The PDK used here is IHP SG13G2 with a modified .lib file: the timing, capacitance and power values were changed, while the .lef, .gds and wire RC files are unchanged. All results below are for the modified .lib, and differ from what the original PDK gives.

`config.mk`:
```
export PLATFORM = ihp-sg13g2
export DESIGN_NAME = seq_pair_tx
export DESIGN_NICKNAME = d
export VERILOG_FILES = /design/src/rtl/seq_pair_pkg.sv /design/src/rtl/eq_pair_counter.sv /design/src/rtl/seq_pair_tx.sv
export SDC_FILE = /design/constraint.sdc
export NUM_CORES = 1
export LEC_CHECK = 0
export BUFFER_PORTS_ARGS = -buffer_cell sg13g2_buf_4
export CELL_PAD_IN_SITES_DETAIL_PLACEMENT = 1
export CELL_PAD_IN_SITES_GLOBAL_PLACEMENT = 1
export CORE_MARGIN = 24
export CORE_UTILIZATION = 39
export CTS_BUF_LIST = sg13g2_buf_4 sg13g2_buf_8 sg13g2_buf_16
export DETAILED_ROUTE_END_ITERATION = 12
export LIB_FILES = /design/modified/sg13g2_stdcell_typ_1p20V_25C.lib
export PLACE_DENSITY = 0.83
export SLEW_MARGIN = 20
export SYNTH_ARGS = -nofsm -noshare
export SYNTH_HDL_FRONTEND = slang
export SYNTH_SLANG_ARGS = --single-unit
```
`constraint.sdc`:
```
create_clock -name clk -period 0.8 [get_ports clk]
set_input_delay 0.04 -clock clk [delete_from_list [all_inputs] [get_ports clk]]
set_output_delay 0.04 -clock clk [all_outputs]
set_load 0.03 [all_outputs]
```
`src/rtl/seq_pair_pkg.sv`:
```
// -----------------------------------------------------------------------------
// seq_pair_pkg
//   Shared definitions for the serial pair-stimulus transmitter.
//   - state_t            : transmitter FSM encoding (IDLE / SHIFT / DONE)
//   - SEQ_PAIR_DEFAULT_W : default word width, independent of any instance W
// -----------------------------------------------------------------------------
package seq_pair_pkg;

  typedef enum logic [1:0] {
    IDLE  = 2'b00,
    SHIFT = 2'b01,
    DONE  = 2'b10
  } state_t;

  localparam int SEQ_PAIR_DEFAULT_W = 8;

endpackage : seq_pair_pkg

```
`src/rtl/eq_pair_counter.sv`:
```
// -----------------------------------------------------------------------------
// eq_pair_counter
//   Counts adjacent equal bits in a serial stream that belongs to one word.
//   The previous bit is remembered so each new bit can be compared against it;
//   the first bit of a word has no predecessor and is never counted.
//
// Ports
//   clk      : rising-edge clock
//   res      : synchronous active-high reset (clears count and previous bit)
//   clr      : start of a new word (clears count and previous bit)
//   bit_in   : serial bit currently being transmitted
//   bit_en   : bit_in carries a word bit this cycle
//   first    : bit_in is bit index 0 of the word
//   eq_count : registered number of equal adjacent pairs seen so far
// -----------------------------------------------------------------------------
module eq_pair_counter
  import seq_pair_pkg::*;
#(
  parameter int CW = 3
) (
  input  logic          clk,
  input  logic          res,
  input  logic          clr,
  input  logic          bit_in,
  input  logic          bit_en,
  input  logic          first,
  output logic [CW-1:0] eq_count
);

  logic          prev_r;
  logic [CW-1:0] count_r;

  // Previous-bit memory and pair count; count holds between words until clr.
  always_ff @(posedge clk) begin
    if (res) begin
      prev_r  <= 1'b0;
      count_r <= {CW{1'b0}};
    end else if (clr) begin
      prev_r  <= 1'b0;
      count_r <= {CW{1'b0}};
    end else if (bit_en) begin
      prev_r <= bit_in;
      // A word of W bits holds at most W-1 pairs, so this never overflows.
      if (!first && (bit_in == prev_r)) begin
        count_r <= count_r + CW'(1'b1);
      end else begin
        count_r <= count_r;
      end
    end else begin
      prev_r  <= prev_r;
      count_r <= count_r;
    end
  end

  assign eq_count = count_r;

endmodule : eq_pair_counter

```
`src/rtl/seq_pair_tx.sv`:
```
// -----------------------------------------------------------------------------
// seq_pair_tx
//   Word-to-serial stimulus transmitter for the two-equal-bit sequence
//   detector. A word is accepted over a valid/ready handshake while IDLE,
//   shifted out one bit per clock in SHIFT, and a one-cycle DONE pulse follows
//   the last bit. Alongside, eq_pair_counter counts adjacent equal pairs so
//   the receiving side has a reference count.
//
//   Per word (accept on edge t): t+1..t+W SHIFT, t+W+1 DONE, t+W+2 IDLE.
//
// Parameters
//   W         : word width (W >= 2)
//   MSB_FIRST : 1 = bit W-1 leaves first, 0 = bit 0 leaves first
//
// Ports
//   clk        : rising-edge clock
//   res        : synchronous active-high reset, overrides load_valid
//   load_data  : word to transmit
//   load_valid : load_data is valid
//   load_ready : word can be accepted (IDLE, decoded from state)
//   sout       : serial bit to detector inp (registered)
//   sout_valid : sout carries a word bit (registered)
//   busy       : SHIFT or DONE (decoded from state)
//   done       : one-cycle pulse after the last bit (registered)
//   eq_count   : equal adjacent pairs of the last word (registered)
// -----------------------------------------------------------------------------
module seq_pair_tx
  import seq_pair_pkg::*;
#(
  parameter int W         = SEQ_PAIR_DEFAULT_W,
  parameter bit MSB_FIRST = 1'b1
) (
  input  logic                 clk,
  input  logic                 res,
  input  logic [W-1:0]         load_data,
  input  logic                 load_valid,
  output logic                 load_ready,
  output logic                 sout,
  output logic                 sout_valid,
  output logic                 busy,
  output logic                 done,
  output logic [$clog2(W)-1:0] eq_count
);

  localparam int             IW       = $clog2(W);
  localparam logic [IW-1:0]  LAST_IDX = IW'(W - 1);

  state_t        state_r;
  state_t        state_nxt_s;
  logic [W-1:0]  sreg_r;
  logic [W-1:0]  sreg_nxt_s;
  logic [IW-1:0] idx_r;
  logic [IW-1:0] idx_nxt_s;
  logic          sout_r;
  logic          sout_nxt_s;
  logic          sout_valid_r;
  logic          sout_valid_nxt_s;
  logic          done_r;
  logic          done_nxt_s;
  logic          accept_s;
  logic          first_s;

  // Bit that leaves next from a word held in transmit position.
  function automatic logic head_bit(input logic [W-1:0] word);
    if (MSB_FIRST) begin
      head_bit = word[W-1];
    end else begin
      head_bit = word[0];
    end
  endfunction

  // Word with its head bit removed, so the following bit becomes the head.
  function automatic logic [W-1:0] advance(input logic [W-1:0] word);
    if (MSB_FIRST) begin
      advance = {word[W-2:0], 1'b0};
    end else begin
      advance = {1'b0, word[W-1:1]};
    end
  endfunction

  // Next-state and next-output decode.
  always_comb begin
    state_nxt_s      = state_r;
    sreg_nxt_s       = sreg_r;
    idx_nxt_s        = idx_r;
    sout_nxt_s       = 1'b0;
    sout_valid_nxt_s = 1'b0;
    done_nxt_s       = 1'b0;
    accept_s         = 1'b0;
    case (state_r)
      IDLE: begin
        if (load_valid) begin
          // Bit 0 is presented on the accept edge; the register keeps the
          // remainder so each SHIFT edge only needs to pop the head.
          accept_s         = 1'b1;
          state_nxt_s      = SHIFT;
          sreg_nxt_s       = advance(load_data);
          idx_nxt_s        = {IW{1'b0}};
          sout_nxt_s       = head_bit(load_data);
          sout_valid_nxt_s = 1'b1;
        end else begin
          state_nxt_s = IDLE;
        end
      end
      SHIFT: begin
        if (idx_r == LAST_IDX) begin
          state_nxt_s = DONE;
          done_nxt_s  = 1'b1;
        end else begin
          state_nxt_s      = SHIFT;
          idx_nxt_s        = idx_r + IW'(1'b1);
          sreg_nxt_s       = advance(sreg_r);
          sout_nxt_s       = head_bit(sreg_r);
          sout_valid_nxt_s = 1'b1;
        end
      end
      DONE: begin
        state_nxt_s = IDLE;
      end
      default: begin
        state_nxt_s = IDLE;
      end
    endcase
  end

  // FSM state register.
  always_ff @(posedge clk) begin
    if (res) begin
      state_r <= IDLE;
    end else begin
      state_r <= state_nxt_s;
    end
  end

  // Shift register, bit index and registered serial outputs.
  always_ff @(posedge clk) begin
    if (res) begin
      sreg_r       <= {W{1'b0}};
      idx_r        <= {IW{1'b0}};
      sout_r       <= 1'b0;
      sout_valid_r <= 1'b0;
      done_r       <= 1'b0;
    end else begin
      sreg_r       <= sreg_nxt_s;
      idx_r        <= idx_nxt_s;
      sout_r       <= sout_nxt_s;
      sout_valid_r <= sout_valid_nxt_s;
      done_r       <= done_nxt_s;
    end
  end

  // idx_r tracks the bit now on sout, so index 0 marks the word's first bit.
  assign first_s = (idx_r == {IW{1'b0}});

  eq_pair_counter #(
    .CW (IW)
  ) u_eq_pair_counter (
    .clk      (clk),
    .res      (res),
    .clr      (accept_s),
    .bit_in   (sout_r),
    .bit_en   (sout_valid_r),
    .first    (first_s),
    .eq_count (eq_count)
  );

  assign load_ready = (state_r == IDLE);
  assign busy       = (state_r != IDLE);
  assign sout       = sout_r;
  assign sout_valid = sout_valid_r;
  assign done       = done_r;

endmodule : seq_pair_tx

```
`ihp-sg13g2_excerpts/config.mk`:
```
# Excerpt of ihp-sg13g2/config.mk
# A value set with ?= is a default, which the design's own settings replace.
export DONT_USE_CELLS += \
sg13g2_lgcp_1 \
sg13g2_sighold \
sg13g2_slgcp_1 \
sg13g2_dfrbp_2
export CORE_MARGIN ?= 17.5
export PLACE_DENSITY ?= 0.65
export MIN_ROUTING_LAYER    ?= Metal2
export MAX_ROUTING_LAYER    ?= Metal5
```
`ihp-sg13g2_excerpts/tech.lef`:
```
# Excerpt of ihp-sg13g2/lef/sg13g2_tech.lef
LAYER Metal1
  TYPE ROUTING ;
  DIRECTION HORIZONTAL ;
  PITCH 0.42 ;
  WIDTH 0.16 ;
END Metal1
LAYER Metal2
  TYPE ROUTING ;
  DIRECTION VERTICAL ;
  PITCH 0.48 ;
  WIDTH 0.20 ;
END Metal2
LAYER Metal3
  TYPE ROUTING ;
  DIRECTION HORIZONTAL ;
  PITCH 0.42 ;
  WIDTH 0.20 ;
END Metal3
LAYER Metal4
  TYPE ROUTING ;
  DIRECTION VERTICAL ;
  PITCH 0.48 ;
  WIDTH 0.20 ;
END Metal4
LAYER Metal5
  TYPE ROUTING ;
  DIRECTION HORIZONTAL ;
  PITCH 0.42 ;
  WIDTH 0.20 ;
END Metal5
# Excerpt of ihp-sg13g2/lef/sg13g2_stdcell.lef
SITE CoreSite
  CLASS CORE ;
  SIZE 0.48 BY 3.78 ;
END CoreSite
```
`ihp-sg13g2_excerpts/setRC.tcl`:
```
# Excerpt of ihp-sg13g2/setRC.tcl
# kohm/um and pF/um, for estimates until the routed wires are extracted.
set_layer_rc -layer Metal2 -resistance 2.53519E-03 -capacitance 1.69121E-04
set_layer_rc -layer Metal3 -resistance 1.54329E-03 -capacitance 1.82832E-04
set_layer_rc -layer Metal4 -resistance 6.31424E-04 -capacitance 1.66454E-04
set_layer_rc -layer Metal5 -resistance 6.84051E-04 -capacitance 8.57431E-05
set_wire_rc -signal -resistance 2.07259E-03 -capacitance 1.73072E-04
set_wire_rc -clock -resistance 2.48603E-03 -capacitance 1.44812E-04
```
`ihp-sg13g2_excerpts/modified/cells.lib`:
```
/* modified .lib (not the original values) */
/* An excerpt, not the whole library; the values are the modified ones that the flow read. It holds,
   for a selection of cell families, the type with the most instances after synthesis of the first
   run. Some cells of the worst setup path after layout of the first run are included. Delay tables
   are given for some arcs of that path, cut to the rows and columns near its slews and loads.
   Further tables are examples, with their first few index points only. Other cells, attributes and
   tables are omitted. */
/* /design/modified/sg13g2_stdcell_typ_1p20V_25C.lib (modified) */
library (sg13g2_stdcell_typ_1p20V_25C) {
  delay_model : table_lookup;
  capacitive_load_unit (1,pf);
  leakage_power_unit : "1pW";
  time_unit : "1ns";
  voltage_unit : "1V";
  nom_voltage : 1.2;
  power_lut_template (POWER_7x7ds1) {
    variable_1 : input_transition_time;
    variable_2 : total_output_net_capacitance;
  }
  lu_table_template (TIMING_DELAY_7x7ds1) {
    variable_1 : input_net_transition;
    variable_2 : total_output_net_capacitance;
  }
  power_lut_template (passive_POWER_7x1ds1) {
    variable_1 : input_transition_time;
  }
  cell (sg13g2_a21oi_1) {
    area : 9.072;
    cell_leakage_power : 113.332;
    pin (Y) {
      direction : "output";
      function : "!((A1*A2)+B1)";
      timing () {
        related_pin : "A1";
        timing_sense : negative_unate;
        timing_type : combinational;
        cell_rise (TIMING_DELAY_7x7ds1) {
          index_1 ("0.0186, 0.0966, 0.174");
          index_2 ("0.001, 0.0234, 0.039");
          values ( \
            "0.032368, 0.123305, 0.185428", \
            "0.050127, 0.145702, 0.208117", \
            "0.0598483, 0.164532, 0.227741" \
          );
        }
      }
    }
    pin (A1) {
      direction : "input";
      capacitance : 0.00322489;
      rise_capacitance : 0.00319493;
      fall_capacitance : 0.00325485;
    }
    pin (A2) {
      direction : "input";
      capacitance : 0.00326295;
      rise_capacitance : 0.00331253;
      fall_capacitance : 0.00321338;
    }
    pin (B1) {
      direction : "input";
      capacitance : 0.00307977;
      rise_capacitance : 0.00315522;
      fall_capacitance : 0.00300434;
    }
  }
  cell (sg13g2_and2_1) {
    area : 9.072;
    cell_leakage_power : 83.9421;
    pin (X) {
      direction : "output";
      function : "(A*B)";
      timing () {
        related_pin : "A";
        timing_sense : positive_unate;
        timing_type : combinational;
        cell_rise (TIMING_DELAY_7x7ds1) {
          index_1 ("0.0186, 0.0966, 0.174");
          index_2 ("0.001, 0.0234");
          values ( \
            "0.0603307, 0.122925", \
            "0.0896234, 0.153103", \
            "0.108846, 0.173077" \
          );
        }
      }
    }
    pin (A) {
      direction : "input";
      capacitance : 0.00241543;
      rise_capacitance : 0.00241715;
      fall_capacitance : 0.0024137;
    }
    pin (B) {
      direction : "input";
      capacitance : 0.00240931;
      rise_capacitance : 0.00246002;
      fall_capacitance : 0.0023586;
    }
  }
  cell (sg13g2_buf_4) {
    area : 14.5152;
    cell_leakage_power : 172.051;
    pin (X) {
      direction : "output";
      function : "A";
      timing () {
        related_pin : "A";
        timing_sense : positive_unate;
        timing_type : combinational;
        cell_fall (TIMING_DELAY_7x7ds1) {
          index_1 ("0.0186, 0.0966, 0.174");
          index_2 ("0.001, 0.0936, 0.156");
          values ( \
            "0.040589, 0.0823199, 0.105338", \
            "0.0648993, 0.107286, 0.130406", \
            "0.0809413, 0.124684, 0.147783" \
          );
        }
      }
    }
    pin (A) {
      direction : "input";
      capacitance : 0.00444258;
      rise_capacitance : 0.00463104;
      fall_capacitance : 0.00425413;
    }
  }
  cell (sg13g2_dfrbpq_1) {
    area : 48.9888;
    cell_leakage_power : 265.468;
    pin (Q) {
      direction : "output";
      function : "IQ";
    }
    pin (CLK) {
      direction : "input";
      capacitance : 0.00293586;
      rise_capacitance : 0.00314751;
      fall_capacitance : 0.00268893;
      internal_power () {
        rise_power (passive_POWER_7x1ds1) {
          index_1 ("0.0186, 0.0966, 0.174");
          values ( \
            "0.0106049, 0.0102341, 0.0102594" \
          );
        }
      }
    }
    pin (D) {
      direction : "input";
      capacitance : 0.0015048;
      rise_capacitance : 0.0014941;
      fall_capacitance : 0.0015155;
    }
    pin (RESET_B) {
      direction : "input";
      capacitance : 0.00539186;
      rise_capacitance : 0.00540239;
      fall_capacitance : 0.00538308;
    }
    ff (IQ,IQN) {
      clear : "RESET_B'";
      clocked_on : "CLK";
      next_state : "D";
    }
  }
  cell (sg13g2_dfrbpq_2) {
    area : 50.8032;
    pin (Q) {
      direction : "output";
      function : "IQ";
      timing () {
        related_pin : "CLK";
        timing_sense : non_unate;
        timing_type : rising_edge;
        cell_rise (TIMING_DELAY_7x7ds1) {
          index_1 ("0.0186, 0.0966, 0.174");
          index_2 ("0.001, 0.0468");
          values ( \
            "0.164129, 0.23446", \
            "0.200927, 0.271249", \
            "0.226101, 0.296407" \
          );
        }
      }
    }
    pin (CLK) {
      direction : "input";
      capacitance : 0.0029458;
      rise_capacitance : 0.00315781;
      fall_capacitance : 0.00269845;
    }
    pin (D) {
      direction : "input";
      capacitance : 0.00150868;
      rise_capacitance : 0.00149813;
      fall_capacitance : 0.00151923;
    }
    pin (RESET_B) {
      direction : "input";
      capacitance : 0.00543856;
      rise_capacitance : 0.00544954;
      fall_capacitance : 0.00542942;
    }
    ff (IQ,IQN) {
      clear : "RESET_B'";
      clocked_on : "CLK";
      next_state : "D";
    }
  }
  cell (sg13g2_inv_1) {
    area : 5.4432;
    cell_leakage_power : 63.0032;
    pin (Y) {
      direction : "output";
      function : "!(A)";
      timing () {
        related_pin : "A";
        timing_sense : negative_unate;
        timing_type : combinational;
        cell_rise (TIMING_DELAY_7x7ds1) {
          index_1 ("0.0186, 0.0966");
          index_2 ("0.001, 0.0234");
          values ( \
            "0.0189195, 0.0781051", \
            "0.0366467, 0.117189" \
          );
        }
      }
    }
    pin (A) {
      direction : "input";
      capacitance : 0.0028101;
      rise_capacitance : 0.00286082;
      fall_capacitance : 0.0027594;
    }
  }
  cell (sg13g2_mux2_1) {
    area : 18.144;
    cell_leakage_power : 197.071;
    pin (X) {
      direction : "output";
      function : "(!S*A0)+(S*A1)";
      timing () {
        related_pin : "A0";
        timing_sense : positive_unate;
        timing_type : combinational;
        cell_rise (TIMING_DELAY_7x7ds1) {
          index_1 ("0.0186, 0.0966");
          index_2 ("0.001, 0.0234, 0.039");
          values ( \
            "0.0513233, 0.0972002, 0.126037", \
            "0.0743939, 0.120487, 0.149386" \
          );
        }
      }
      internal_power () {
        related_pin : "S";
        rise_power (POWER_7x7ds1) {
          index_1 ("0.0186, 0.0966, 0.174");
          index_2 ("0.001, 0.0234");
          values ( \
            "0.011346, 0.0118217", \
            "0.0112318, 0.0116834", \
            "0.0111928, 0.0115559" \
          );
        }
      }
    }
    pin (A0) {
      direction : "input";
      capacitance : 0.00266933;
      rise_capacitance : 0.00271009;
      fall_capacitance : 0.00262856;
    }
    pin (A1) {
      direction : "input";
      capacitance : 0.00276923;
      rise_capacitance : 0.00280982;
      fall_capacitance : 0.00272863;
    }
    pin (S) {
      direction : "input";
      capacitance : 0.0048483;
      rise_capacitance : 0.00489273;
      fall_capacitance : 0.00480387;
    }
  }
  cell (sg13g2_nand3_1) {
    area : 9.072;
    cell_leakage_power : 51.439;
    pin (Y) {
      direction : "output";
      function : "!(A*B*C)";
    }
    pin (A) {
      direction : "input";
      capacitance : 0.00299496;
      rise_capacitance : 0.00303237;
      fall_capacitance : 0.00295755;
    }
    pin (B) {
      direction : "input";
      capacitance : 0.00312987;
      rise_capacitance : 0.00323951;
      fall_capacitance : 0.00302023;
    }
    pin (C) {
      direction : "input";
      capacitance : 0.00309834;
      rise_capacitance : 0.00322426;
      fall_capacitance : 0.00297241;
    }
  }
  cell (sg13g2_nand3b_1) {
    area : 12.7008;
    pin (Y) {
      direction : "output";
      function : "!(!A_N*B*C)";
      timing () {
        related_pin : "C";
        timing_sense : negative_unate;
        timing_type : combinational;
        cell_fall (TIMING_DELAY_7x7ds1) {
          index_1 ("0.0186, 0.0966");
          index_2 ("0.001, 0.0234");
          values ( \
            "0.0421643, 0.137418", \
            "0.0596552, 0.158866" \
          );
        }
      }
    }
    pin (A_N) {
      direction : "input";
      capacitance : 0.00231146;
      rise_capacitance : 0.00234262;
      fall_capacitance : 0.00228029;
    }
    pin (B) {
      direction : "input";
      capacitance : 0.00309201;
      rise_capacitance : 0.00320194;
      fall_capacitance : 0.00298208;
    }
    pin (C) {
      direction : "input";
      capacitance : 0.00310943;
      rise_capacitance : 0.0032356;
      fall_capacitance : 0.00298327;
    }
  }
  cell (sg13g2_nor2_1) {
    area : 7.2576;
    cell_leakage_power : 71.3142;
    pin (Y) {
      direction : "output";
      function : "!(A+B)";
      internal_power () {
        related_pin : "B";
        rise_power (POWER_7x7ds1) {
          index_1 ("0.0186, 0.0966, 0.174");
          index_2 ("0.001, 0.0234");
          values ( \
            "0.00270526, 0.00321125", \
            "0.00260423, 0.00290449", \
            "0.00279085, 0.0028777" \
          );
        }
      }
    }
    pin (A) {
      direction : "input";
      capacitance : 0.00285824;
      rise_capacitance : 0.00283145;
      fall_capacitance : 0.00288503;
    }
    pin (B) {
      direction : "input";
      capacitance : 0.00274392;
      rise_capacitance : 0.0028132;
      fall_capacitance : 0.00267462;
    }
  }
  cell (sg13g2_nor2b_1) {
    area : 9.072;
    pin (Y) {
      direction : "output";
      function : "!(A+!B_N)";
      timing () {
        related_pin : "B_N";
        timing_sense : positive_unate;
        timing_type : combinational;
        cell_fall (TIMING_DELAY_7x7ds1) {
          index_1 ("0.0186, 0.0966");
          index_2 ("0.001, 0.0234");
          values ( \
            "0.0459644, 0.0880768", \
            "0.0720126, 0.115046" \
          );
        }
      }
    }
    pin (A) {
      direction : "input";
      capacitance : 0.00274807;
      rise_capacitance : 0.00281754;
      fall_capacitance : 0.00267861;
    }
    pin (B_N) {
      direction : "input";
      capacitance : 0.00212997;
      rise_capacitance : 0.00215836;
      fall_capacitance : 0.0021016;
    }
  }
  cell (sg13g2_nor3_1) {
    area : 9.072;
    pin (Y) {
      direction : "output";
      function : "!(A+B+C)";
      timing () {
        related_pin : "B";
        timing_sense : negative_unate;
        timing_type : combinational;
        cell_rise (TIMING_DELAY_7x7ds1) {
          index_1 ("0.0186, 0.0966, 0.174");
          index_2 ("0.001, 0.0234");
          values ( \
            "0.0556365, 0.210729", \
            "0.0752567, 0.233137", \
            "0.0876899, 0.253604" \
          );
        }
      }
    }
    pin (A) {
      direction : "input";
      capacitance : 0.00283032;
      rise_capacitance : 0.00279192;
      fall_capacitance : 0.00286871;
    }
    pin (B) {
      direction : "input";
      capacitance : 0.00284092;
      rise_capacitance : 0.00283189;
      fall_capacitance : 0.00284997;
    }
    pin (C) {
      direction : "input";
      capacitance : 0.00272483;
      rise_capacitance : 0.00279761;
      fall_capacitance : 0.00265206;
    }
  }
  cell (sg13g2_o21ai_1) {
    area : 9.072;
    cell_leakage_power : 62.0536;
    pin (Y) {
      direction : "output";
      function : "!((A1+A2)*B1)";
      timing () {
        related_pin : "A1";
        timing_sense : negative_unate;
        timing_type : combinational;
        cell_rise (TIMING_DELAY_7x7ds1) {
          index_1 ("0.0186, 0.0966, 0.174");
          index_2 ("0.001, 0.0234, 0.039");
          values ( \
            "0.0735256, 0.24599, 0.364082", \
            "0.104883, 0.281635, 0.400039", \
            "0.125272, 0.312142, 0.430979" \
          );
        }
      }
    }
    pin (A1) {
      direction : "input";
      capacitance : 0.00404586;
      rise_capacitance : 0.00415702;
      fall_capacitance : 0.0039347;
    }
    pin (A2) {
      direction : "input";
      capacitance : 0.00400872;
      rise_capacitance : 0.00423305;
      fall_capacitance : 0.00378439;
    }
    pin (B1) {
      direction : "input";
      capacitance : 0.00385156;
      rise_capacitance : 0.00395954;
      fall_capacitance : 0.00374357;
    }
  }
  cell (sg13g2_or2_1) {
    area : 9.072;
    pin (X) {
      direction : "output";
      function : "(A+B)";
      timing () {
        related_pin : "A";
        timing_sense : positive_unate;
        timing_type : combinational;
        cell_rise (TIMING_DELAY_7x7ds1) {
          index_1 ("0.0186, 0.0966");
          index_2 ("0.001, 0.0234");
          values ( \
            "0.0462207, 0.10032", \
            "0.0766949, 0.131223" \
          );
        }
      }
    }
    pin (A) {
      direction : "input";
      capacitance : 0.00264156;
      rise_capacitance : 0.00263145;
      fall_capacitance : 0.00265166;
    }
    pin (B) {
      direction : "input";
      capacitance : 0.00245792;
      rise_capacitance : 0.00251339;
      fall_capacitance : 0.00240244;
    }
  }
  cell (sg13g2_or3_1) {
    area : 12.7008;
    cell_leakage_power : 64.6192;
    pin (X) {
      direction : "output";
      function : "(A+B+C)";
    }
    pin (A) {
      direction : "input";
      capacitance : 0.00277583;
      rise_capacitance : 0.00278715;
      fall_capacitance : 0.00276452;
    }
    pin (B) {
      direction : "input";
      capacitance : 0.00270456;
      rise_capacitance : 0.00274389;
      fall_capacitance : 0.00266524;
    }
    pin (C) {
      direction : "input";
      capacitance : 0.0025713;
      rise_capacitance : 0.00267435;
      fall_capacitance : 0.00246825;
    }
  }
  cell (sg13g2_tiehi) {
    area : 7.2576;
    cell_leakage_power : 38.9043;
    pin (L_HI) {
      direction : "output";
      function : "1";
    }
  }
  cell (sg13g2_xor2_1) {
    area : 14.5152;
    cell_leakage_power : 123.827;
    pin (X) {
      direction : "output";
      function : "(A^B)";
      timing () {
        related_pin : "A";
        timing_sense : non_unate;
        timing_type : combinational;
        cell_rise (TIMING_DELAY_7x7ds1) {
          index_1 ("0.0186, 0.0966, 0.174");
          index_2 ("0.001, 0.0234, 0.039");
          values ( \
            "0.0546154, 0.17732, 0.261361", \
            "0.0812258, 0.208103, 0.292417", \
            "0.0975105, 0.234016, 0.319036" \
          );
        }
      }
    }
    pin (A) {
      direction : "input";
      capacitance : 0.00540055;
      rise_capacitance : 0.00546483;
      fall_capacitance : 0.00533627;
    }
    pin (B) {
      direction : "input";
      capacitance : 0.00482747;
      rise_capacitance : 0.00490376;
      fall_capacitance : 0.00475118;
    }
  }
}
```
# results with the modified .lib
# Use of the excerpt's cells after synthesis of the first run
# synth_cells_by_type
lib_cell,count,area_um2
dfrbpq_1,18,881.8
nor2_1,13,94.3
nor2b_1,9,81.6
nor3_1,8,72.6
mux2_1,7,127.0
a21oi_1,4,36.3
and2_1,4,36.3
nand3_1,4,36.3
xor2_1,3,43.5
inv_1,2,10.9
buf_4,1,14.5
nand3b_1,1,12.7
or3_1,1,12.7
o21ai_1,1,9.1
or2_1,1,9.1
tiehi,1,7.3
other types (9),12,125.2
all cells,90,1611.1

# Cell delays on the worst setup path of the routed design of the first run
# Extracted parasitics: loads include the wires, and delays are computed at the effective capacitance, not at the whole load.
# layout_launch
path_kind,register -> register
launch_clk_at_ns,0.1202
# layout_path_arcs
lib_cell,arc,edge_in_out,wire_delay_in_ns,input_transition_ns,fanout,load_cap_pF,arc_delay_ns,out_arrival_ns
dfrbpq_2,CLK -> Q,rise -> rise,0.0000,0.0289,5,0.0217,0.2008,0.3210
or2_1,A -> X,rise -> rise,0.0001,0.0550,1,0.0042,0.0682,0.3893
nand3b_1,C -> Y,rise -> fall,0.0000,0.0233,1,0.0078,0.0721,0.4614
buf_4,A -> X,fall -> fall,0.0001,0.0619,5,0.0250,0.0648,0.5263
buf_2,A -> X,fall -> fall,0.0005,0.0220,8,0.0295,0.0654,0.5922
nor2b_1,B_N -> Y,fall -> fall,0.0003,0.0370,1,0.0042,0.0581,0.6506
nor3_1,B -> Y,fall -> rise,0.0000,0.0211,1,0.0056,0.0880,0.7386
# layout_path_end
arrival_time_ns,0.7386
required_ns,0.7908
setup_slack_ns,0.0521

# results with the modified .lib
==> results of run 1 <==
kinds of logic (layout without fill, tap and decap cells):
logic type	count (synthesis)	in the layout	synth area share, %
buffers and inverters	5	41	2.59
AO/OA/AOI/OAI	7	7	4.28
XOR/XNOR	4	4	3.60
flip-flops	18	18	54.7
AND/OR/NAND/NOR	48	48	26.5
other	1	18	0.450
multiplexers	7	7	7.88
power by group through the flow:
stage               sequential, W  combinational (W)  clock [W]
global placement          0.00124           0.000209          0
floorplan                 0.00125           0.000125          0
detailed placement        0.00124           0.000218          0
finish                    0.00123           0.000226   0.000507
global route              0.00124           0.000249   0.000556
CTS                       0.00124           0.000219   0.000520
flip-flops by register name, indices dropped and copies added, names as in the netlist:
signal,cells
done,1
idx_r,3
sout,1
sreg_r,7
state_r,2
u_eq_pair_counter.eq_count,3
u_eq_pair_counter.prev_r,1
worst paths after layout:
kind,startpoint,end,cells after the start
hold / removal,res,idx_r[0],2
setup / recovery,state_r[0],sreg_r[3],6
setup reg to reg,state_r[0],sreg_r[3],6
hold reg to reg,sreg_r[5],sreg_r[5],2
layout by cell type (no fill, tap or decap):
cell	synthesis	final
a22oi_1	1	1
nand3b_1	1	1
a21oi_1	4	4
dfrbpq_2	0	1
nand2_1	2	2
buf_4	1	24
nand4_1	2	2
xnor2_1	1	1
nor3_2	1	1
o21ai_1	1	1
inv_1	2	5
and2_1	4	4
nand3_1	4	4
nor3_1	8	8
nor2b_1	9	9
nor2_1	13	12
or3_1	1	1
or2_1	1	1
a21o_1	1	1
buf_1	1	10
nand2b_1	2	2
nor2_2	0	1
tiehi	1	18
dfrbpq_1	18	17
xor2_1	3	3
mux2_1	7	7
buf_2	1	2
area by class of cell:
| cell class | count | area [µm²] |
|---|---|---|
| clock inverter | 3 | 16.3 |
| clock buffer | 5 | 72.6 |
| multi-input combinational | 66 | 684 |
| inverter | 2 | 10.9 |
| tie | 18 | 131 |
| sequential | 18 | 884 |
| fill | 264 | 1700 |
| timing repair buffer | 31 | 367 |
metal layers:
metal | global-route usage (%) | vias to the layer above | share of wire [%]
Metal5 | 0 | - | 0
Metal4 | 0 | 0 | 1.4
Metal3 | 5.83 | 4 | 40
Metal2 | 10.6 | 295 | 59
Metal1 | - | 403 | -
worst max-delay path, cell delays in order (launching register included):
cell,delay [ns]
dfrbpq_2,0.20
or2_1,0.07
nand3b_1,0.07
buf_4,0.06
buf_2,0.07
nor2b_1,0.06
nor3_1,0.09
synth_stat cells, types with 2 or more instances:
library cell,number
nand2b_1,2
and2_1,4
a21oi_1,4
inv_1,2
nand4_1,2
nor3_1,8
nand3_1,4
nor2b_1,9
mux2_1,7
dfrbpq_1,18
xor2_1,3
nand2_1,2
nor2_1,13
per-stage QoR:
stage	instance area (µm²)	worst slack, ns	instances
floorplan	1740	0.0320	107
global placement	2050	0.0816	133
detailed placement	2050	0.0385	133
CTS	2140	0.0262	141
global route	2160	0.0143	143
finish	2160	0.0521	143
what timing repair did:
action                                  4_1_cts  5_1_grt
setup buffers                                 0        2
resized for setup                             0        1
endpoints found under the setup margin        0        6
hold endpoints to repair                      0        0
==> summary.md, run 1 <==
| Metric | Value |
|---|---|
| Metal2 wire length | 1920 µm |
| Synthesized flop and latch total | 18 |
| Synth top area share | 54.7% |
| Max-fanout violation count | 0 |
| CTS tree | built |
| Mapped cell area | 1610 µm² |
| Worst vdd ir | 6.49 mV |
| Netlist cell types | 25 |
| Syn_area_per_cell | 17.9 µm² |
| Die ar. | 12600 µm² |
| Initial antenna violation count | 0 |
| Routability cong. | 0.476 |
| Critical Path RT | 0.79 ns |
| Total power | 0.00197 W |
| CTS Buf Count | 5 |
| Routed wl Metal4 | 44 µm |
| CTS root buf | buf_4 |
| Status | finished clean |
| Remaining DRCs | 0 |
| Sw frac | 17.5% |
| 1st-pass router iterations | 4 |
| Psw | around 0.00034 W |
| Min Tclk post-route | roughly 0.75 ns |
| Hold buffers post-CTS | 0 |
| Unrepaired setup endpoints after global routing | false |
| Chip height | around 110 µm |
| Fin util | 56.1% |
| Gate Count Post-Synth | 90 |
| Crit Path Class | flip-flop to flip-flop |
| First-pass GRT wire length | 5310 µm |
| Period utilisation layout | 93.5% |
| Int Pwr | around 0.0016 W |
| Tap cells | 0 |
| Final Net Count | 153 |
| # setup viols final | 0 |
| Max clock buf depth | 2 |
| Hold Crit Class | input port to flip-flop |
| Total grt overflow | 0 |
| CORE AREA | between 3000 and 4000 µm² |
| CP Launch Type | flip-flop |
| H-tree Lvls | 2 |
| Area Overhead vs Synth | 34.3% |
| Seq/Total Area, Yosys | 54.7% |
| Vias in the first global route | 821 |
| Final Hold Viols | 0 |
| Cell accounting for the most synthesized area | dfrbpq_1 |
| # Max-Cap Violations | 0 |
| Critical Path Sink Type | flip-flop |
| Die X | 112 µm |
| I/O Pins | 19 |
| Post-route antenna net violation count | 0 |
| Slew headroom | 94.3% |
| I/O Buffers | 18 |
| Total negative slack | 0 ns |
| Initial Utilization | about two fifths |
| Top post-synthesis cells by area | dfrbpq_1 55%, mux2_1 7.9%, nor2_1 5.9%, nor2b_1 5.1%, nor3_1 4.5% |
| Flop pwr share | roughly 63% |
| WL Metal3 | 1290 µm |
| Sink Count | 18 |
| Global-route usage over all layers | under 10% |
| DR vias/cell | 4.91 |
| Initial DRC count | 39 |
| Logic gate share of total power | 11.5% |
| R2R setup slack | 0.05 ns |
| Post-DP HPWL | 2600 µm |
| Ant. Diodes | 0 |
| Fin. max-slew vios | 0 |
| Pwr Density | 909 nW/µm² |
| Total leakage power | 67.1 nW |
| Synth Flop Type | dfrbpq_1 |
| Yosys warning count | 1 |
| Hold WS | about 0.022 ns |
| Wire per inst | 22.7 µm |
| Final setup skew | 0.00422 ns |
| Routed Wire Length | 3250 µm |
| Row count | 16 |
| Slew @ Worst Pin | ~0.14 ns |
| Pin count of the biggest net entering global routing | 9 |
| Crit path arrival time | 0.74 ns |
| Fmax | 1340 MHz |
| Clk pin slew, worst setup/hold paths | roughly 0.030 ns |
| Vias | 702 |
| Layout cell share with drive strength beyond 1 | 20.3% |
| Clock Power Share | ~26% |
| Critical Path Fanout Max | 8 |
| Worst-Skew Late Latency | between 0.1 and 0.15 ns |
(Power assumes the default switching activity.)
==> inputs of run 2 (changes only) <==
--- a/config.mk
+++ b/config.mk
@@ -14,6 +14,7 @@
 export DETAILED_ROUTE_END_ITERATION = 12
 export LIB_FILES = /design/modified/sg13g2_stdcell_typ_1p20V_25C.lib
 export PLACE_DENSITY = 0.83
+export RECOVER_POWER = 25
 export SLEW_MARGIN = 20
 export SYNTH_ARGS = -nofsm -noshare
 export SYNTH_HDL_FRONTEND = slang
# results with the modified .lib
==> run 2 against run 1 <==
Against the previous run:
- register-to-register slack hardly changed
- first-iteration DRC count is 18% lower
- sequential power hardly changed
- wire length hardly changed
- die area stayed put
- final area is 1.7% lower
- via count is 0.85% higher
- clock skew hardly changed
- hold slack hardly changed
- sequential cell count stayed put
- power is 0.12% lower
- critical path depth stayed put
==> summary.md, run 2 (synthesized netlist as in run 1, its figures left out) <==
| Metric | Value |
|---|---|
| Status | finished clean |
| Final Net Count | 153 (unchanged) |
| Total grt overflow | 0 (unchanged) |
| Logic gate share of total power | 11.3% (-0.2 points) |
| CTS root buf | buf_4 |
| Min Tclk post-route | 0.748 ns (-0.00000460 ns) |
| Routed Wire Length | 3250 µm (about the same) |
| Post-route antenna net violation count | 0 (unchanged) |
| CP startpoint | state_r[0] |
| Int Pwr | 0.00162 W (-0.18%) |
| Critical Path RT | 0.79 ns (about the same) |
| Flop pwr share | 62.8% (about the same) |
| Most common cell after layout, fill and taps aside | buf_4 |
| First-pass GRT wire length | 5310 µm (unchanged) |
| Routability cong. | 0.476 (unchanged) |
| I/O Buffers | 18 (unchanged) |
| Psw | 0.000345 W (+0.14%) |
| CTS Buf Count | 5 (unchanged) |
| Fin. max-slew vios | 0 (unchanged) |
| CTS tree | built |
| Critical Path Sink Type | flip-flop |
| Period utilisation layout | 93.5% (about the same) |
| Crit Path Class | flip-flop to flip-flop |
| Routed wl Metal4 | 44 µm (unchanged) |
| Hold Crit Class | input port to flip-flop |
| Slew headroom | 94.3% (unchanged) |
| Final Hold Viols | 0 (unchanged) |
| Largest register FFs | 7 (unchanged) |
| Crit path arrival time | 0.74 ns (about the same) |
| Post-place setup slack | 0.0385 ns (unchanged) |
| Die ar. | 12600 µm² (unchanged) |
| Max-fanout violation count | 0 (unchanged) |
| Biggest register | sreg_r |
| Slew @ Worst Pin | 0.144 ns (unchanged) |
| H-tree Lvls | 2 (unchanged) |
| Total negative slack | 0 ns (unchanged) |
| Pin count of the biggest net entering global routing | 9 (unchanged) |
| Row count | 16 (unchanged) |
| Placed Instance Area | 2050 µm² (unchanged) |
| Unrepaired setup endpoints after global routing | false |
| 1st-pass router iterations | 4 (unchanged) |
| Area Overhead vs Synth | 32.1% |
| Initial antenna violation count | 0 (unchanged) |
| Total leakage power | 67.7 nW (+0.96%) |
| # Max-Cap Violations | 0 (unchanged) |
| Clock Power Share | 25.8% (about the same) |
| WL Metal3 | 1300 µm (+0.47%) |
| Clk pin slew, worst setup/hold paths | 0.03 ns (about the same) |
| Wire per inst | 22.7 µm (about the same) |
| Total power | 0.00197 W (-0.12%) |
| Tap cells | 0 (unchanged) |
| Final instance area | 2130 µm² (-1.7%) |
| Initial Utilization | 41.7% (unchanged) |
| Sink Count | 18 (unchanged) |
| Vias | 708 (+0.85%) |
| RR Startpoint | state_r[0] |
| Layout cell share with drive strength beyond 1 | 16.8% (-3.5 points) |
| Critical Path Fanout Max | 8 (unchanged) |
| CP Launch Type | flip-flop |
| Pwr Density | 924 nW/µm² (+1.6%) |
| Post-DP HPWL | 2600 µm (unchanged) |
| Initial DRC count | 32 (-18%) |
| Sw frac | 17.5% (+0.046 points) |
| Vias in the first global route | 821 (unchanged) |
| Metal2 wire length | 1910 µm (-0.52%) |
| Ant. Diodes | 0 (unchanged) |
| Min-delay src | res |
| CORE AREA | 3860 µm² (unchanged) |
| Die X | 112 µm (unchanged) |
| # setup viols final | 0 (unchanged) |
| Most frequent cells in the layout | 19 x buf_4, 18 x tiehi, 17 x dfrbpq_1 |
| I/O Pins | 19 (unchanged) |
| Worst-Skew Late Latency | 0.12 ns (about the same) |
| DR vias/cell | 4.95 (+0.85%) |
| Fmax | 1340 MHz (about the same) |
| Final setup skew | 0.00408 ns (-0.000142 ns) |
| DR top layer | Metal4 |
| Chip height | 112 µm (unchanged) |
| Worst vdd ir | 6.49 mV (about the same) |
| Setup ws final | 0.0521 ns (+0.00000460 ns) |
| Max clock buf depth | 2 (unchanged) |
| Global-route usage over all layers | 3.97% (unchanged) |
| Remaining DRCs | 0 (unchanged) |
run 2: repair_timing:
item	in CTS	in global routing
setup buffers	0	2
endpoints found under the setup margin	0	6
gates resized for setup	0	1
endpoints found under the hold margin	0	0
hold buffers	0	0
run 2: path summary, 6_finish.rpt:
path	endpoint	slack [ns]	cells after the start
min reg2reg	sreg_r[5]	0.28	2
max reg2reg	sreg_r[3]	0.05	6
min	idx_r[0]	0.02	2
max	sreg_r[3]	0.05	6
run 2: critical path: stages (launching register included):
cell,delay (ns)
dfrbpq_2,0.20
or2_1,0.07
nand3b_1,0.07
buf_4,0.06
buf_2,0.07
nor2b_1,0.06
nor3_1,0.09
run 2: per-layer routing:
layer | global-route usage (%) | vias to the layer above
Metal1 | - | 403
Metal5 | 0 | -
Metal4 | 0 | 0
Metal2 | 10.6 | 301
Metal3 | 5.83 | 4
run 2: cell type report:
type | instances | area (µm²)
fillers | 269 | 1730
clock inverters | 3 | 16.3
inverters | 2 | 10.9
repair buffers | 31 | 330
tie cells | 18 | 131
flip-flops and latches | 18 | 884
clock buffers | 5 | 72.6
multi-input cells | 66 | 684
run 2: per-stage QoR:
stage	cells	utilization [%]	hold WS (ns)
final	143	55.1	0.0225
after global routing	143	55.1	0.0194
after CTS	141	55.5	0.0191
after detailed placement	133	53.1	0.147
after global placement	133	53.1	0.144
after floorplan	107	-	0.0924
run 2: power by group through the flow:
| stage | clock (W) | sequential (W) | combinational (W) |
|---|---|---|---|
| final | 0.000508 | 0.00123 | 0.000223 |
| after global routing | 0.000556 | 0.00124 | 0.000247 |
| after CTS | 0.000520 | 0.00124 | 0.000219 |
| after detailed placement | 0 | 0.00124 | 0.000218 |
| after global placement | 0 | 0.00124 | 0.000209 |
| after floorplan | 0 | 0.00125 | 0.000125 |
==> inputs of run 3 (changes only) <==
--- a/config.mk
+++ b/config.mk
@@ -13,7 +13,7 @@
 export CTS_BUF_LIST = sg13g2_buf_4 sg13g2_buf_8 sg13g2_buf_16
 export DETAILED_ROUTE_END_ITERATION = 12
 export LIB_FILES = /design/modified/sg13g2_stdcell_typ_1p20V_25C.lib
-export PLACE_DENSITY = 0.83
+export PLACE_DENSITY = 0.87
 export RECOVER_POWER = 25
 export SLEW_MARGIN = 20
 export SYNTH_ARGS = -nofsm -noshare
# results with the modified .lib
==> run 3 against run 2 <==
Against the previous run:
- non-clock buffer count is 4 lower
- first-iteration DRC count is 13% lower
- final area is 0.94% lower
==> summary.md, run 3 (synthesized netlist as in run 1, its figures left out) <==
| Metric | Value |
|---|---|
| Status | finished clean |
| CORE AREA | 3860 µm² (unchanged) |
| Chip height | 112 µm (unchanged) |
| Most frequent cells in the layout | 20 x buf_4, 18 x tiehi, 17 x dfrbpq_1 |
| Critical Path Fanout Max | 3 (-5) |
| Global-route usage over all layers | 3.82% (-0.15 points) |
| Layout cell share with drive strength beyond 1 | 18.7% (+1.9 points) |
| CP Launch Type | flip-flop |
| CP Capture Point | u_eq_pair_counter.eq_count[2] |
| Unrepaired setup endpoints after global routing | true |
| CP startpoint | sout |
| Die X | 112 µm (unchanged) |
| DR vias/cell | 5.03 (+1.6%) |
| Hold Crit Class | input port to flip-flop |
| # fillers | 278 (+3.3%) |
| Logic gate share of total power | 11.1% (-0.2 points) |
| Pin count of the biggest net entering global routing | 9 (unchanged) |
| Fmax | 1360 MHz (+1.7%) |
| CTS tree | built |
| Die ar. | 12600 µm² (unchanged) |
| Flop pwr share | 62.9% (about the same) |
| Vias | 699 (-1.3%) |
| Critical Path Sink Type | flip-flop |
| Final setup skew | 0.00442 ns (+0.000337 ns) |
| FF-to-FF End | u_eq_pair_counter.eq_count[2] |
| Initial DRC count | 28 (-13%) |
| Metal4 global-route usage | 0.229% (+0.23 points) |
| Placed Instance Area | 2040 µm² (-0.35%) |
| RR Startpoint | sout |
| First-pass GRT wire length | 5080 µm (-4.5%) |
| Total grt overflow | 0 (unchanged) |
| # setup viols final | 0 (unchanged) |
| Min Tclk post-route | 0.736 ns (-0.0123 ns) |
| Final Hold Viols | 0 (unchanged) |
| Sw frac | 17.4% (-0.13 points) |
| Max-fanout violation count | 0 (unchanged) |
| Metal3 usage in global routing | 5.43% (-0.40 points) |
| Largest register FFs | 7 (unchanged) |
| R2R setup slack | 0.06 ns (about the same) |
| Ant. Diodes | 0 (unchanged) |
| Wire per inst | 22.0 µm (-2.9%) |
| Routability cong. | 0.483 (+1.5%) |
| Post-route antenna net violation count | 0 (unchanged) |
| # Max-Cap Violations | 0 (unchanged) |
| Worst vdd ir | 7.33 mV (+13%) |
| Slew @ Worst Pin | 0.152 ns (+0.00751 ns) |
| H-tree Lvls | 2 (unchanged) |
| Period utilisation layout | 92.0% (-1.5 points) |
| Tap cells | 0 (unchanged) |
| Post-DP HPWL | 2430 µm (-6.5%) |
| Max clock buf depth | 2 (unchanged) |
| Fin. max-slew vios | 0 (unchanged) |
| Area Overhead vs Synth | 30.9% |
| Psw | 0.000341 W (-1.0%) |
| Vias in the first global route | 816 (-0.61%) |
| Final std cells w/o fill | 139 (-2.8%) |
| Routed Wire Length | 3060 µm (-5.6%) |
| Most common cell after layout, fill and taps aside | buf_4 |
| Remaining DRCs | 0 (unchanged) |
| Peak-usage layer in the global routing report | Metal2 |
| Int Pwr | 0.00162 W (about the same) |
| CTS root buf | buf_4 |
| CTS Buf Count | 5 (unchanged) |
| R2R depth | 4 (-2) |
| Critical Path RT | 0.80 ns (about the same) |
| Worst-Skew Late Latency | 0.12 ns (about the same) |
| I/O Pins | 19 (unchanged) |
| Total negative slack | 0 ns (unchanged) |
| Row count | 16 (unchanged) |
| Pwr Density | 930 nW/µm² (+0.69%) |
| Initial Utilization | 41.7% (unchanged) |
| Initial antenna violation count | 0 (unchanged) |
| Clk pin slew, worst setup/hold paths | 0.03 ns (about the same) |
| Crit Path Class | flip-flop to flip-flop |
| Placed cell count | 131 (-1.5%) |
| Post-CTS Setup Inserts | 0 (unchanged) |
| Final instance area | 2110 µm² (-0.94%) |
| 1st-pass router iterations | 3 (-1) |
| Crit path arrival time | 0.74 ns (about the same) |
| I/O Buffers | 18 (unchanged) |
| Total power | 0.00196 W (-0.25%) |
| Sink Count | 18 (unchanged) |
| Slew headroom | 94.0% (-0.30 points) |
| Clock Power Share | 25.9% (about the same) |
| Metal2 GRT Util | 10.3% (-0.38 points) |
| Total leakage power | 68.4 nW (+1.1%) |
| Biggest register | sreg_r |
| Final Net Count | 149 (-2.6%) |
-- run 3: area by class of cell --
type	instances	area [µm²]	area share, %
inverters	2	10.9	0.516
clock buffers	5	72.6	3.44
tie cells	18	131	6.20
flip-flops and latches	18	884	41.9
clock inverters	3	16.3	0.775
multi-input cells	66	684	32.4
repair buffers	27	310	14.7
-- run 3: power by group through the flow --
stage               logic, W  registers (W)  clock network [W]
finish              0.000218        0.00123           0.000508
global route        0.000240        0.00124           0.000573
CTS                 0.000217        0.00123           0.000523
detailed placement  0.000215        0.00124                  0
global placement    0.000210        0.00124                  0
floorplan           0.000125        0.00125                  0
-- run 3: through the flow --
step	util (%)	hold WS, ns	setup WS (ns)
final	54.6	0.0410	0.0644
after global routing	54.6	0.0416	-0.00978
after CTS	55.3	0.0381	0.00919
after detailed placement	53.0	0.165	0.0255
after global placement	53.0	0.164	0.0525
after floorplan	-	0.0924	0.0320
-- run 3: critical path, cell delays in order (launching register included) --
cell and delay, ns:
dfrbpq_1 0.20, xnor2_1 0.15, nand4_1 0.12, xor2_1 0.11
nor2_1 0.05
-- run 3: layer usage --
metal / wire length, µm / share of wire (%)
Metal5: 0 / 0
Metal4: 44 / 1.4
Metal3: 1220 / 40
Metal2: 1800 / 59
-- run 3: what timing repair did --
action / in CTS / in global routing
resized for setup: 0 / 2
hold buffers: 0 / 0
endpoints found under the setup margin: 0 / 4
hold endpoints to repair: 0 / 0
-- run 3: worst min path at each step --
stage	cells past startpoint	slack (ns)	end	start
3_5_place_dp	2	0.17	sreg_r[6]	res
5_1_grt	2	0.04	sreg_r[6]	res
3_3_place_gp	2	0.16	idx_r[1]	res
2_1_floorplan	1	0.09	sreg_r[7]	res
6_report	2	0.04	idx_r[1]	res
4_1_cts	2	0.04	idx_r[1]	res
